==> src/rtl/multicycle_control.sv <==
// multicycle_control: multi-cycle RISC-V main control FSM (FETCH/DECODE/EXECUTE/MEM/WB/HALT)
// Inputs : clk, rst, instr_valid_i, opcode_i, funct7_i, mem_ready_i, muldiv_done_i
// Outputs: instr_req_o, ir_write_o, datapath controls (reg_write_o .. auipc_o, alu_op_o, word_o),
//          muldiv_start_o, pc_write_o, halt_o, state_o, retired_o
module multicycle_control #(
    parameter int XLEN            = 64,
    parameter int M_EXT           = 1,
    parameter int HALT_ON_ILLEGAL = 1,
    parameter int CNT_W           = 32
) (
    input  logic             clk,
    input  logic             rst,
    input  logic             instr_valid_i,
    input  logic [6:0]       opcode_i,
    input  logic [6:0]       funct7_i,
    input  logic             mem_ready_i,
    input  logic             muldiv_done_i,
    output logic             instr_req_o,
    output logic             ir_write_o,
    output logic             reg_write_o,
    output logic             alu_src_o,
    output logic             mem_read_o,
    output logic             mem_write_o,
    output logic             branch_o,
    output logic             jump_o,
    output logic             jump_reg_o,
    output logic             lui_o,
    output logic             auipc_o,
    output logic [1:0]       alu_op_o,
    output logic             word_o,
    output logic             muldiv_start_o,
    output logic             pc_write_o,
    output logic             halt_o,
    output logic [2:0]       state_o,
    output logic [CNT_W-1:0] retired_o
);
    localparam logic [2:0] S_FETCH = 3'd0, S_DECODE = 3'd1, S_EXEC = 3'd2,
                           S_MEM = 3'd3, S_WB = 3'd4, S_HALT = 3'd7;
    typedef struct packed {
        logic       rw, src, mr, mw, br, j, jr, lui, aui;
        logic [1:0] op;
        logic       wd, md;
    } ctrl_t;
    logic [2:0]       state_q, state_d;
    ctrl_t            ctrl_q, ctrl_d;
    logic [6:0]       op_q, f7_q;
    logic             started_q, sys, illegal, md_enc, in_ex, ex_done;
    logic [CNT_W-1:0] retired_q;
    // The instruction is captured with IRWrite so that DECODE-state outputs
    // depend only on registered state, never combinationally on opcode_i.
    always_ff @(posedge clk) begin
        if (rst) begin
            state_q   <= S_FETCH;
            ctrl_q    <= '0;
            op_q      <= '0;
            f7_q      <= '0;
            started_q <= 1'b0;
            retired_q <= '0;
        end else begin
            state_q   <= state_d;
            if (ir_write_o) begin
                op_q <= opcode_i;
                f7_q <= funct7_i;
            end
            if (state_q == S_DECODE) ctrl_q <= ctrl_d;
            started_q <= in_ex && state_d == S_EXEC;
            retired_q <= retired_q + CNT_W'(pc_write_o);
        end
    end
    always_comb begin
        ctrl_d  = '0;
        sys     = 1'b0;
        illegal = 1'b0;
        md_enc  = f7_q == 7'b0000001;
        case (op_q)
            7'b0110011: begin ctrl_d.op = 2'b10; ctrl_d.rw = 1'b1; ctrl_d.md = md_enc;
                              illegal = md_enc && M_EXT == 0; end
            7'b0010011: begin ctrl_d.op = 2'b11; ctrl_d.src = 1'b1; ctrl_d.rw = 1'b1; end
            7'b0000011: begin ctrl_d.src = 1'b1; ctrl_d.rw = 1'b1; ctrl_d.mr = 1'b1; end
            7'b0100011: begin ctrl_d.src = 1'b1; ctrl_d.mw = 1'b1; end
            7'b1100011: begin ctrl_d.op = 2'b01; ctrl_d.br = 1'b1; end
            7'b1101111: begin ctrl_d.rw = 1'b1; ctrl_d.j = 1'b1; end
            7'b1100111: begin ctrl_d.src = 1'b1; ctrl_d.rw = 1'b1; ctrl_d.jr = 1'b1; end
            7'b0110111: begin ctrl_d.src = 1'b1; ctrl_d.rw = 1'b1; ctrl_d.lui = 1'b1; end
            7'b0010111: begin ctrl_d.src = 1'b1; ctrl_d.rw = 1'b1; ctrl_d.aui = 1'b1; end
            7'b0011011: begin ctrl_d.op = 2'b11; ctrl_d.src = 1'b1; ctrl_d.rw = 1'b1; ctrl_d.wd = 1'b1;
                              illegal = XLEN != 64; end
            7'b0111011: begin ctrl_d.op = 2'b10; ctrl_d.rw = 1'b1; ctrl_d.wd = 1'b1; ctrl_d.md = md_enc;
                              illegal = XLEN != 64 || (md_enc && M_EXT == 0); end
            7'b1110011: sys = 1'b1;
            default:    illegal = 1'b1;
        endcase
        // Illegal instructions retire as NOPs, so their control vector is all zero.
        if (illegal) ctrl_d = '0;
        in_ex   = state_q == S_EXEC;
        ex_done = !ctrl_q.md || muldiv_done_i;
    end
    always_comb begin
        state_d = state_q;
        case (state_q)
            S_FETCH:  state_d = instr_valid_i ? S_DECODE : S_FETCH;
            S_DECODE: state_d = (sys || (illegal && HALT_ON_ILLEGAL != 0)) ? S_HALT :
                                illegal ? S_FETCH : S_EXEC;
            S_EXEC:   if (ex_done) state_d = ctrl_q.br ? S_FETCH : (ctrl_q.mr || ctrl_q.mw) ? S_MEM : S_WB;
            S_MEM:    if (mem_ready_i) state_d = ctrl_q.mw ? S_FETCH : S_WB;
            S_WB:     state_d = S_FETCH;
            S_HALT:   state_d = S_HALT;
            default:  state_d = S_FETCH;
        endcase
    end
    always_comb begin
        instr_req_o    = state_q == S_FETCH;
        ir_write_o     = state_q == S_FETCH && instr_valid_i;
        reg_write_o    = state_q == S_WB && ctrl_q.rw;
        mem_read_o     = state_q == S_MEM && ctrl_q.mr;
        mem_write_o    = state_q == S_MEM && ctrl_q.mw;
        alu_src_o      = in_ex && ctrl_q.src;
        branch_o       = in_ex && ctrl_q.br;
        jump_o         = in_ex && ctrl_q.j;
        jump_reg_o     = in_ex && ctrl_q.jr;
        lui_o          = in_ex && ctrl_q.lui;
        auipc_o        = in_ex && ctrl_q.aui;
        word_o         = in_ex && ctrl_q.wd;
        alu_op_o       = in_ex ? ctrl_q.op : 2'b00;
        // started_q marks every EXECUTE cycle after the first, so the start is a single pulse.
        muldiv_start_o = in_ex && ctrl_q.md && !started_q;
        pc_write_o     = (state_q == S_DECODE && illegal && HALT_ON_ILLEGAL == 0) ||
                         (in_ex && ex_done && ctrl_q.br) ||
                         (state_q == S_MEM && mem_ready_i && ctrl_q.mw) ||
                         state_q == S_WB;
        halt_o         = state_q == S_HALT;
        state_o        = state_q;
        retired_o      = retired_q;
    end
endmodule

==> config.mk <==
export PLATFORM = asap7
export DESIGN_NAME = multicycle_control
export DESIGN_NICKNAME = d
export VERILOG_FILES = /design/src/rtl/multicycle_control.sv
export SDC_FILE = /design/constraint.sdc
export NUM_CORES = 1
export LEC_CHECK = 0
export BUFFER_PORTS_ARGS = -buffer_cell BUFx2_ASAP7_75t_R
export CORE_UTILIZATION = 35
export CORNER = WC
export CTS_CLUSTER_DIAMETER = 40
export DETAILED_ROUTE_END_ITERATION = 7
export SETUP_SLACK_MARGIN = 2.0
export SLEW_MARGIN = 20
export SYNTH_ARGS = -nofsm -noshare
export SYNTH_HDL_FRONTEND = slang
export SYNTH_SLANG_ARGS = --single-unit
export TNS_END_PERCENT = 100
==> constraint.sdc <==
# times in ps, capacitances in fF
create_clock -name clk -period 501 [get_ports clk]
set_input_delay 25.05 -clock clk [delete_from_list [all_inputs] [get_ports clk]]
set_output_delay 25.05 -clock clk [all_outputs]
set_load 0.5 [all_outputs]
Word-level counts from Yosys, hierarchy flattened
Cells that the tools add are included.

word-level totals
  bits in registers = 63
  input port bits = 19
  output and inout bits = 52
  logic and storage cells = 94

operators by class
  add/sub/neg operators = 1
  equal/unequal tests = 19
  muxes and demuxes = 25
  reductions and logical operators = 32

operator list
  operator                                        number
  adder 32 x 1 -> 32 bit                          1
  == test 7 x 6 -> 1 bit (second input constant)  4
  == test 7 bit (second input constant)           4
  == test 7 x 5 -> 1 bit (second input constant)  3
  logical AND 1 bit                               18
  two-way mux 3 bit                               6
  one-hot mux 3 bit (5 select lines)              1
  two-way mux 1 bit                               14
  two-way mux 13 bit                              1
  OR reduction 12 bit                             1
  == test 3 x 2 -> 1 bit (second input constant)  3
  OR reduction 9 bit                              1
  == test 7 x 1 -> 1 bit (second input constant)  1
  == test 7 x 2 -> 1 bit (second input constant)  1
  OR reduction 7 bit                              1
  == test 3 bit (second input constant)           2
  one-hot mux 2 bit (3 select lines)              1
  OR reduction 2 bit                              3
  logical OR 1 bit                                5
  two-way mux 2 bit                               2
  == test 3 x 1 -> 1 bit (second input constant)  1
  logical NOT 3 bit                               1
  logical NOT 1 bit                               2

Logic depth before layout (Yosys ltp)
Gate-level depths: netlist of run 1.

  depth after elaboration = 8
  gate-level depth with buffers = 9
  depth with buffers taken out = 6

Worst setup path after synthesis of run 1
No wires, ideal clock.

  path type = reg2reg
  start point = reg retired_q[15], in the netlist retired_o[15]
  end point = reg retired_q[30], in the netlist retired_o[30]
  library setup time = 30.0 ps
  data arrival time = 404.6 ps
  required time = 471.0 ps
  slack = 66.4 ps
  stages on the path, launching flop included = 7
  path buffers = 1
  period minus slack after synthesis = 434.6 ps
  path through = DFFHQNx1 > OR4x1 > BUFx3 > OR2x2 > OR5x1 > OR5x1 > OAI21x1

between the ends
  longest elaborated chain between the ends = 1

RTL lines
  what                    RTL line  RTL
  start, declared         48        logic [CNT_W-1:0] retired_q;
  start signal, assigned  67        retired_q <= retired_q + CNT_W'(pc_write_o);
  adder 32 x 1 -> 32 bit  67

Every way passes these cells.
A chain may end at the register's enable or synchronous reset.

Worst setup path after layout of run 1
  start point = reg state_q[2], in the netlist state_o[2]
  end point = out pc_write_o

between the ends
  longest elaborated chain between the ends = 5
  elaborated cells on any way between the ends = 9
  classes of those cells = 3 x eq/ne; 6 x reduce/logical

RTL lines
  what                                                RTL line  RTL
  start, declared                                     44        logic [2:0] state_q, state_d;
  start signal, assigned                              60        state_q <= state_d;
  == test 3 x 2 -> 1 bit (on tied branches)           95, 129
  logical AND 1 bit (on tied branches) (2 in series)  128, 129
  logical OR 1 bit                                    128       (in_ex && ex_done && ctrl_q.br) ||
  logical OR 1 bit (*)                                129       (state_q == S_MEM && mem_ready_i && ctrl_q.mw) ||
  end, declared                                       32        output logic pc_write_o,

Every way passes the cells marked *; elsewhere a longest branch is shown, timed or not.

==> reports/metrics.csv, run 1 <==
metric,value,unit
status,completed,
Leak,782,nW
final instance count without filler cells,607,
gr ovfl total,0,
Synth top cells by count,"63 x DFFHQNx1, 52 x INVx1, 36 x BUFx2",
first-pass GRT wire length,1.88,mm
Num CTS Buffers,9,
pwr dens,5060,nW/um^2
Min-Delay Path Depth,3,
share of the synthesized area in the top cell type,34.0,%
aggregate routed wire length,1.17,mm
CTS max path bufs,2,
Post-DRT Antenna Nets,0,
Fill cells,749,
# rows,45,
die height,14.4,um
vias in the first global route,3951,
register area,18.4,um^2
register area share after synthesis,34.0,%
placed insts,576,
DRC Markers,0,
Via density,6.87,
max-cap violations,0,
Clock transition at path regs,30,ps
core area,150,um^2
I/O Buffers,70,
Worst-Margin Slew,173,ps
area grow syn2layout,14.9,%
"area leader, netlist",DFFHQNx1,
crit path time final,474,ps
class of the worst hold path,in -> reg,
M2 Wirelength,446,um
fmax,2.11,GHz
TNS Setup,0,ps
Final Max Tran Viols,0,
crit path max fanout,11,
share of cells above drive strength 1,39.8,%
gp weighted congestion,0.552,
Required @ worst endpoint,476,ps
Crit. End Element,primary output,
"FF+latch count, synth",63,
Ys Warns,1,
VDD IR-drop max,1.47,mV
footprint of the multi-input gates,29.2,um^2
drt wl/cell,1.93,um
Main synth FF type,DFFHQNx1,
Synth Instances,442,
Total Nets Final,533,
Starting Density,36.0,%
Clock Skew,6.14,ps
"Cell Area, Synth",54.1,um^2
die area,208,um^2
"Async S/R FF share, synth",0,%
clock root cell,BUFx4,
Syn Area/Cell,0.122,um^2
Crit path arrival time,448,ps
RSZ-0062 raised after global routing,false,
CTS tree,done,
Tcrit/Tclk final,94.5,%
IO Count,71,
HPWL after detailed placement,890,um
Diodes inserted,0,
Detailed Routing Iterations Pass 1,4,
R2R cell count,6,
CTS H-tree lvls,3,
Fin. Hold Viols,0,
width of the chip,14.4,um
largest net degree at the start of global routing,38,
M4 wire length,98,um
routed wl M3,595,um
drt initial violations,41,
CP startpoint kind,flop,
Synth Net Count,461,
max_slew headroom,46.0,%
vias,4169,
"top cells by area, synth","DFFHQNx1 34%, BUFx2 4.9%, OR3x1 4.9%",
TritonCTS Sinks,63,
Cell variety after synth,29,
gr usage total,6.92,%
Clock Latency Late Sink,91,ps
most instantiated library cell after synthesis,DFFHQNx1,
WS Path Type,reg -> out,
Final setup viols,0,
==> worst max-delay path, cell delays in order, from the launching register on <==
cell,delay [ps]
DFFHQNx2,123
NAND2x1,48
OR3x1,49
AND3x1,56
INVx2,40
BUFx2,41
==> report_power, final <==
part | leakage, nW | total [mW] | internal, mW | switching [mW]
combinational | 594 | 0.0847 | 0.0384 | 0.0456
sequential | 165 | 0.152 | 0.138 | 0.0132
clock | 23.3 | 0.0778 | 0.0380 | 0.0398
total | 782 | 0.314 | 0.215 | 0.0986
==> registers in the layout, indices dropped and copies added (netlist names) <==
signal,cells
ctrl_q,13
retired_o,32
started_q,1
state_o,3
op_q,7
f7_q,7
==> cells by family (layout without fill, tap and decap cells) <==
logic type	after synthesis	after routing	synth area share [%]
simple gates	184	184	32.6
flops	63	63	34.0
compound gates	89	89	20.6
buf+inv	103	178	12.0
xor+xnor	3	3	0.890
==> stage by stage <==
step           hold WS, ps  worst slack (ps)  cell area [um^2]  power (mW)  util (%)
2_1_floorplan         51.0              66.4              54.1       0.235         -
3_3_place_gp          80.9              49.7              59.4       0.238      39.5
3_5_place_dp          81.1              38.1              59.4       0.239      39.5
4_1_cts               6.66              23.6              62.1       0.315      41.3
5_1_grt               2.27              4.28              62.1       0.325      41.3
6_report              9.39              27.5              62.1       0.314      41.3
==> layout make-up <==
type                            count  share of cell area, %
Inverter                           55                   3.97
Tap cell                           90                   4.22
Multi-Input combinational cell    276                   47.0
Timing Repair Buffer              109                   12.8
Sequential cell                    63                   29.6
Clock buffer                       14                   2.35
==> timing repair <==
item                                    CTS  global route
hold endpoints to repair                 17             0
endpoints found under the setup margin    0             1
setup buffers                             0             0
hold buffers                             17             0
resized for setup                         0             1
==> cell usage in the layout (no fill, tap or decap), types with 2 or more instances in the layout <==
cell      count
AOI211x1      6
BUFx3         2
OR2x2        28
AOI221x1      2
INVx2         4
NOR2x1       21
BUFx4f        4
OA21x2       10
NOR3x1        7
AND3x1       18
AO21x1       16
XNOR2x2       3
OA31x2        6
AND5x1        8
AND2x2        7
NAND2x1      22
OR5x1        11
AOI21x1       9
BUFx4         9
INVx1        51
AO31x2        2
OAI21x1      15
OA211x2      20
BUFx2       108
OR3x1        30
DFFHQNx1     62
AND4x1       10
OR4x1        22
AO21x2        2
==> routing by layer <==
layer  global-route usage (%)  part of all wire (%)  up-vias
M5                       1.87                   2.6        0
M6                          0                     0        0
M1                          -                     -     1673
M7                          0                     0        -
M4                       2.57                   8.4       48
M2                       14.9                    38     2210
M3                       14.2                    51      238
==> path summary, 6_finish.rpt <==
check,from,end,slack [ps]
max reg2reg,state_o[2],retired_o[23],40
max,state_o[2],pc_write_o,27
min reg2reg,ctrl_q[6],ctrl_q[6],89
min,funct7_i[1],f7_q[1],9
Note: power is estimated with default switching activity, not from simulation.
==> run 2: changes to the inputs <==
- CELL_PAD_IN_SITES_DETAIL_PLACEMENT: default -> 0
- CELL_PAD_IN_SITES_GLOBAL_PLACEMENT: default -> 1
- PLACE_DENSITY_LB_ADDON: default -> 0.1
- TNS_END_PERCENT: 100 -> 50
==> run 2 against run 1 <==
Against the previous run: first-iteration DRC count increased by 88%; sequential cell count unchanged; utilization increased by 0.72 points; die area unchanged; non-clock buffer count increased by 4; critical path depth increased by 1; worst setup slack got worse by 3.7 ps; critical endpoint is now ir_write_o; largest cell class unchanged; highest routed layer unchanged.
==> reports/metrics.csv, run 2 (synthesis results as in run 1) <==
metric,value,unit,change
status,completed,,
DRC Markers,0,,unchanged
share of cells above drive strength 1,40.6,%,+0.77 points
CP startpoint kind,flop,,
max_slew headroom,44.8,%,-1.2 points
Worst R2R Start,state_o[0],,
Final Max Tran Viols,0,,unchanged
width of the chip,14.4,um,unchanged
class of the worst hold path,in -> reg,,
fin area,63.2,um^2,+1.7%
IO Count,71,,unchanged
r2r setup slk,35,ps,-5 ps
Clock Skew,6.51,ps,+0.364 ps
Tcrit/Tclk final,95.3,%,+0.75 points
max-cap violations,0,,unchanged
drt initial violations,77,,+88%
Fin. Hold Viols,0,,unchanged
Diodes inserted,0,,unchanged
Area after DPL,59.6,um^2,+0.29%
area grow syn2layout,16.9,%,
Post-DRT Antenna Nets,0,,unchanged
Clock transition at path regs,32,ps,+2 ps
Crit. End Element,primary output,,
crit path time final,477,ps,+3.75 ps
drt wl/cell,2.02,um,+5.0%
Starting Density,36.0,%,unchanged
Final setup viols,0,,unchanged
die height,14.4,um,unchanged
"commonest cells after routing, fill and taps aside","109 x BUFx2, 62 x DFFHQNx1, 51 x INVx1",,
HPWL after detailed placement,939,um,+5.5%
CTS max path bufs,2,,unchanged
Worst-Margin Slew,177,ps,+3.72 ps
gr ovfl total,0,,unchanged
TritonCTS Sinks,63,,unchanged
Critical R2R Capture,retired_o[30],,
Min-Delay Path Depth,4,,+1
# rows,45,,unchanged
I/O Buffers,70,,unchanged
crit path max fanout,9,,-2
Total Nets Final,537,,+0.75%
pwr dens,5440,nW/um^2,+7.5%
VDD IR-drop max,1.57,mV,+7.0%
CTS tree,done,,
Num CTS Buffers,9,,unchanged
RSZ-0062 raised after global routing,true,,
"most common cell after layout, fill and taps aside",BUFx2,,
Via density,6.80,,-1.0%
CTS H-tree lvls,3,,unchanged
WS Path Type,reg -> out,,
Leak,806,nW,+3.0%
aggregate routed wire length,1.24,mm,+5.9%
Required @ worst endpoint,476,ps,about the same
max reg flops,32,,unchanged
fmax,2.10,GHz,-0.79%
die area,208,um^2,unchanged
clock root cell,BUFx4,,
Crit path arrival time,452,ps,+4 ps
vias in the first global route,4012,,+1.5%
CP startpoint,state_o[0],,
final core utilization,42.1,%,+0.72 points
gp weighted congestion,0.562,,+1.8%
first-pass GRT wire length,1.94,mm,+3.6%
largest net degree at the start of global routing,38,,unchanged
R2R cell count,7,,+1
gr usage total,7.32,%,+0.39 points
Hold Startpoint,muldiv_done_i,,
Detailed Routing Iterations Pass 1,4,,unchanged
vias,4161,,-0.19%
hold slack,5.47,ps,-3.91 ps
Hold EP,started_q,,
core area,150,um^2,unchanged
Clock Latency Late Sink,92,ps,about the same
## run 2: cell count changes in the layout (fill, tap and decap cells not counted), sizes merged
cell / delta
BUF: +5
## run 2: worst max path at each step
stage | end | slack (ps) | cells after the start
floorplan | retired_o[30] | 66 | 6
global placement | retired_o[26] | 48 | 6
detailed placement | retired_o[30] | 42 | 6
CTS | ir_write_o | 4 | 6
global route | ir_write_o | -2 | 6
finish | ir_write_o | 24 | 6
## run 2: area by class of cell
cell class | instances | area [um^2]
multi-input combinational | 276 | 29.2
inverter | 55 | 2.46
clock buffer | 15 | 2.11
fill | 816 | 87.0
sequential | 63 | 18.4
tap | 90 | 2.62
timing repair buffer | 113 | 8.38
## run 2: repair_timing
action / 4_1_cts / 5_1_grt
endpoints found under the hold margin: 22 / 2
setup buffers: 0 / 1
gates resized for setup: 1 / 2
setup endpoints to repair: 1 / 2
hold buffers: 17 / 2
## run 2: layer usage
layer / routed length [um] / vias up / global-route usage, %
M7: 0 / - / 0
M6: 0 / 0 / 0
M5: 46 / 0 / 2.97
M4: 67 / 60 / 2.17
M3: 632 / 169 / 15.4
M2: 492 / 2250 / 15.0
M1: - / 1682 / -
## run 2: per-stage QoR
stage | setup WS [ps] | std cells | TNS, ps | power (mW)
final | 23.7 | 612 | 0 | 0.344
after global routing | -2.49 | 612 | -2.49 | 0.355
after CTS | 3.56 | 609 | 0 | 0.345
after detailed placement | 42.4 | 577 | 0 | 0.240
after global placement | 47.8 | 577 | 0 | 0.240
after floorplan | 66.4 | 442 | 0 | 0.235
## run 2: worst max-delay path, cell delays in order (launching register included)
cell and delay, ps:
DFFHQNx1 102, BUFx3 49, AND3x2 65, NAND2x1 23, BUFx2 50, INVx1 33, BUFx2 34
## run 2: report_power, final
group | switching [mW] | internal, mW
registers | 0.0132 | 0.138
clock network | 0.0429 | 0.0623
logic | 0.0463 | 0.0400
==> run 3: changes to the inputs <==
- CORE_UTILIZATION: 35 -> 44
==> run 3 against run 2 <==
Against the previous run: critical path depth down 1; routed wire length down 4.2%; combinational power down 0.9%; total power up 2.5%; count of clock-buffer cells in the layout down 1; worst setup slack better by 2.9 ps; global-route usage up 1.3 points; sequential power about the same; fmax up 0.62%; die area down 18%; largest cell class unchanged; clock skew down 0.61 ps; clock power up 9.5%.
==> reports/metrics.csv, run 3 (synthesis results as in run 1) <==
metric,value,unit,change
status,completed,,
Sequential Power Share,43.0,%,-1.1 points
cell internal pwr,0.247,mW,+2.8%
CTS tree,done,,
Post-CTS Resized,0,,-1
vias in the first global route,3908,,-2.6%
CP endpoint,pc_write_o,,
Worst R2R Start,state_o[2],,
CP Buf/Inv Count,2,,-2
Clock transition at path regs,33,ps,about the same
TNS Setup,0,ps,unchanged
gr usage total,8.61,%,+1.3 points
CP startpoint,state_o[2],,
Worst path slowest cell,DFFHQNx1,,
die height,13.1,um,-9.3%
area grow syn2layout,17.4,%,
largest net degree at the start of global routing,38,,unchanged
max reg flops,32,,unchanged
Fin. Hold Viols,0,,unchanged
Total Nets Final,542,,+0.93%
WS Path Type,reg -> out,,
"most common cell after layout, fill and taps aside",BUFx2,,
fmax,2.11,GHz,+0.62%
Post-DRT Antenna Nets,0,,unchanged
sw frac,29.6,%,-0.17 points
Via density,6.97,,+2.4%
RSZ-0062 raised after global routing,false,,
Clock Skew,5.90,ps,-0.606 ps
width of the chip,13.1,um,-9.3%
clock share of power,32.6,%,+2.0 points
Starting Density,45.4,%,+9.5 points
combinational fraction of design power,24.4,%,-0.9 points
max-cap violations,0,,unchanged
gp weighted congestion,0.515,,-8.5%
Critical R2R Capture,retired_o[20],,
Detailed Routing Iterations Pass 1,2,,-2
Leak,814,nW,+1.0%
gr ovfl total,0,,unchanged
vias,4235,,+1.8%
hold bufs inserted after CTS,16,,-1
final core utilization,53.3,%,+11 points
# rows,40,,-11%
VDD IR-drop max,2.42,mV,+54%
Required @ worst endpoint,476,ps,about the same
class of the worst hold path,in -> reg,,
Num CTS Buffers,9,,unchanged
share of cells above drive strength 1,40.9,%,+0.30 points
Fill cells,673,,-18%
HPWL after detailed placement,863,um,-8.1%
"commonest cells after routing, fill and taps aside","114 x BUFx2, 63 x DFFHQNx1, 51 x INVx1",,
drt wl/cell,1.95,um,-3.6%
Clock Latency Late Sink,92,ps,about the same
sw power,0.104,mW,+1.9%
critical path's top delay family,simple AND/OR/NAND/NOR gates,,
drt initial violations,97,,+26%
Diodes inserted,0,,unchanged
I/O Buffers,70,,unchanged
Worst-Margin Slew,194,ps,+17.8 ps
crit path time final,474,ps,-2.93 ps
CTS max path bufs,2,,unchanged
r2r setup slk,42,ps,+6 ps
crit-path cells,NAND2x1 -> OR4x1 -> AND3x1 -> INVx2 -> BUFx2,,
IO Count,71,,unchanged
CP startpoint kind,flop,,
Final Max Tran Viols,0,,unchanged
critical path depth,5,,-1
Crit. End Element,primary output,,
fin area,63.5,um^2,+0.39%
pwr dens,5550,nW/um^2,+2.1%
first-pass GRT wire length,1.86,mm,-4.1%
max_slew headroom,39.2,%,-5.6 points
clock root cell,BUFx4,,
# Post-CTS Setup Buffers,0,,unchanged
CP max stage delay,119,ps,+17 ps
TritonCTS Sinks,63,,unchanged
Tcrit/Tclk final,94.7,%,-0.58 points
crit path max fanout,11,,+2
Area after DPL,59.0,um^2,-0.93%
CTS H-tree lvls,3,,unchanged
Crit path arrival time,449,ps,-3 ps
R2R cell count,6,,-1
DRC Markers,0,,unchanged
aggregate routed wire length,1.19,mm,-4.2%
core area,119,um^2,-21%
Final setup viols,0,,unchanged
die area,171,um^2,-18%
[run 3: power groups by stage]
stage / Combinational, mW / Sequential [mW] / Clock [mW]
floorplan: 0.0822 / 0.152 / 0
global placement: 0.0825 / 0.156 / 0
detailed placement: 0.0826 / 0.156 / 0
CTS: 0.0847 / 0.151 / 0.116
global route: 0.0905 / 0.152 / 0.121
finish: 0.0860 / 0.151 / 0.115
[run 3: layout make-up]
cell class	count	area, um^2	share of cell area, %
multi-input cells	276	29.2	46.0
flip-flops and latches	63	18.4	29.0
repair buffers	118	8.69	13.7
inverters	55	2.46	3.88
well taps	80	2.33	3.68
clock buffers	14	2.23	3.52
clock inverters	2	0.146	0.230
[run 3: tightest hold or removal path, stage by stage]
cell and delay (ps):
BUFx2 19, BUFx2 25, NOR2x1 21, AND4x1 30
[run 3: how the worst min path moves through the flow]
stage / startpoint / to / slack [ps] / cells after the start
after global routing: opcode_i[0] / op_q[0] / 0.5 / 3
after floorplan: muldiv_done_i / started_q / 51 / 2
after CTS: muldiv_done_i / started_q / 0.5 / 4
after global placement: funct7_i[6] / f7_q[6] / 81 / 2
final: muldiv_done_i / started_q / 6 / 4
after detailed placement: funct7_i[6] / f7_q[6] / 81 / 2
[run 3: routing by layer]
| metal | wire, um | global-route usage (%) |
|---|---|---|
| M7 | 0 | 0 |
| M6 | 0 | 0 |
| M5 | 45 | 3.20 |
| M4 | 78 | 2.42 |
| M3 | 629 | 18.3 |
| M2 | 433 | 18.0 |
[run 3: through the flow]
stage	hold WS (ps)	total power [mW]	setup WS (ps)	cells
final	6.17	0.352	26.6	608
after global routing	0.547	0.363	6.87	608
after CTS	0.460	0.352	25.5	596
after detailed placement	81.1	0.239	45.9	564
after global placement	80.7	0.239	54.7	564
after floorplan	51.0	0.235	66.4	442
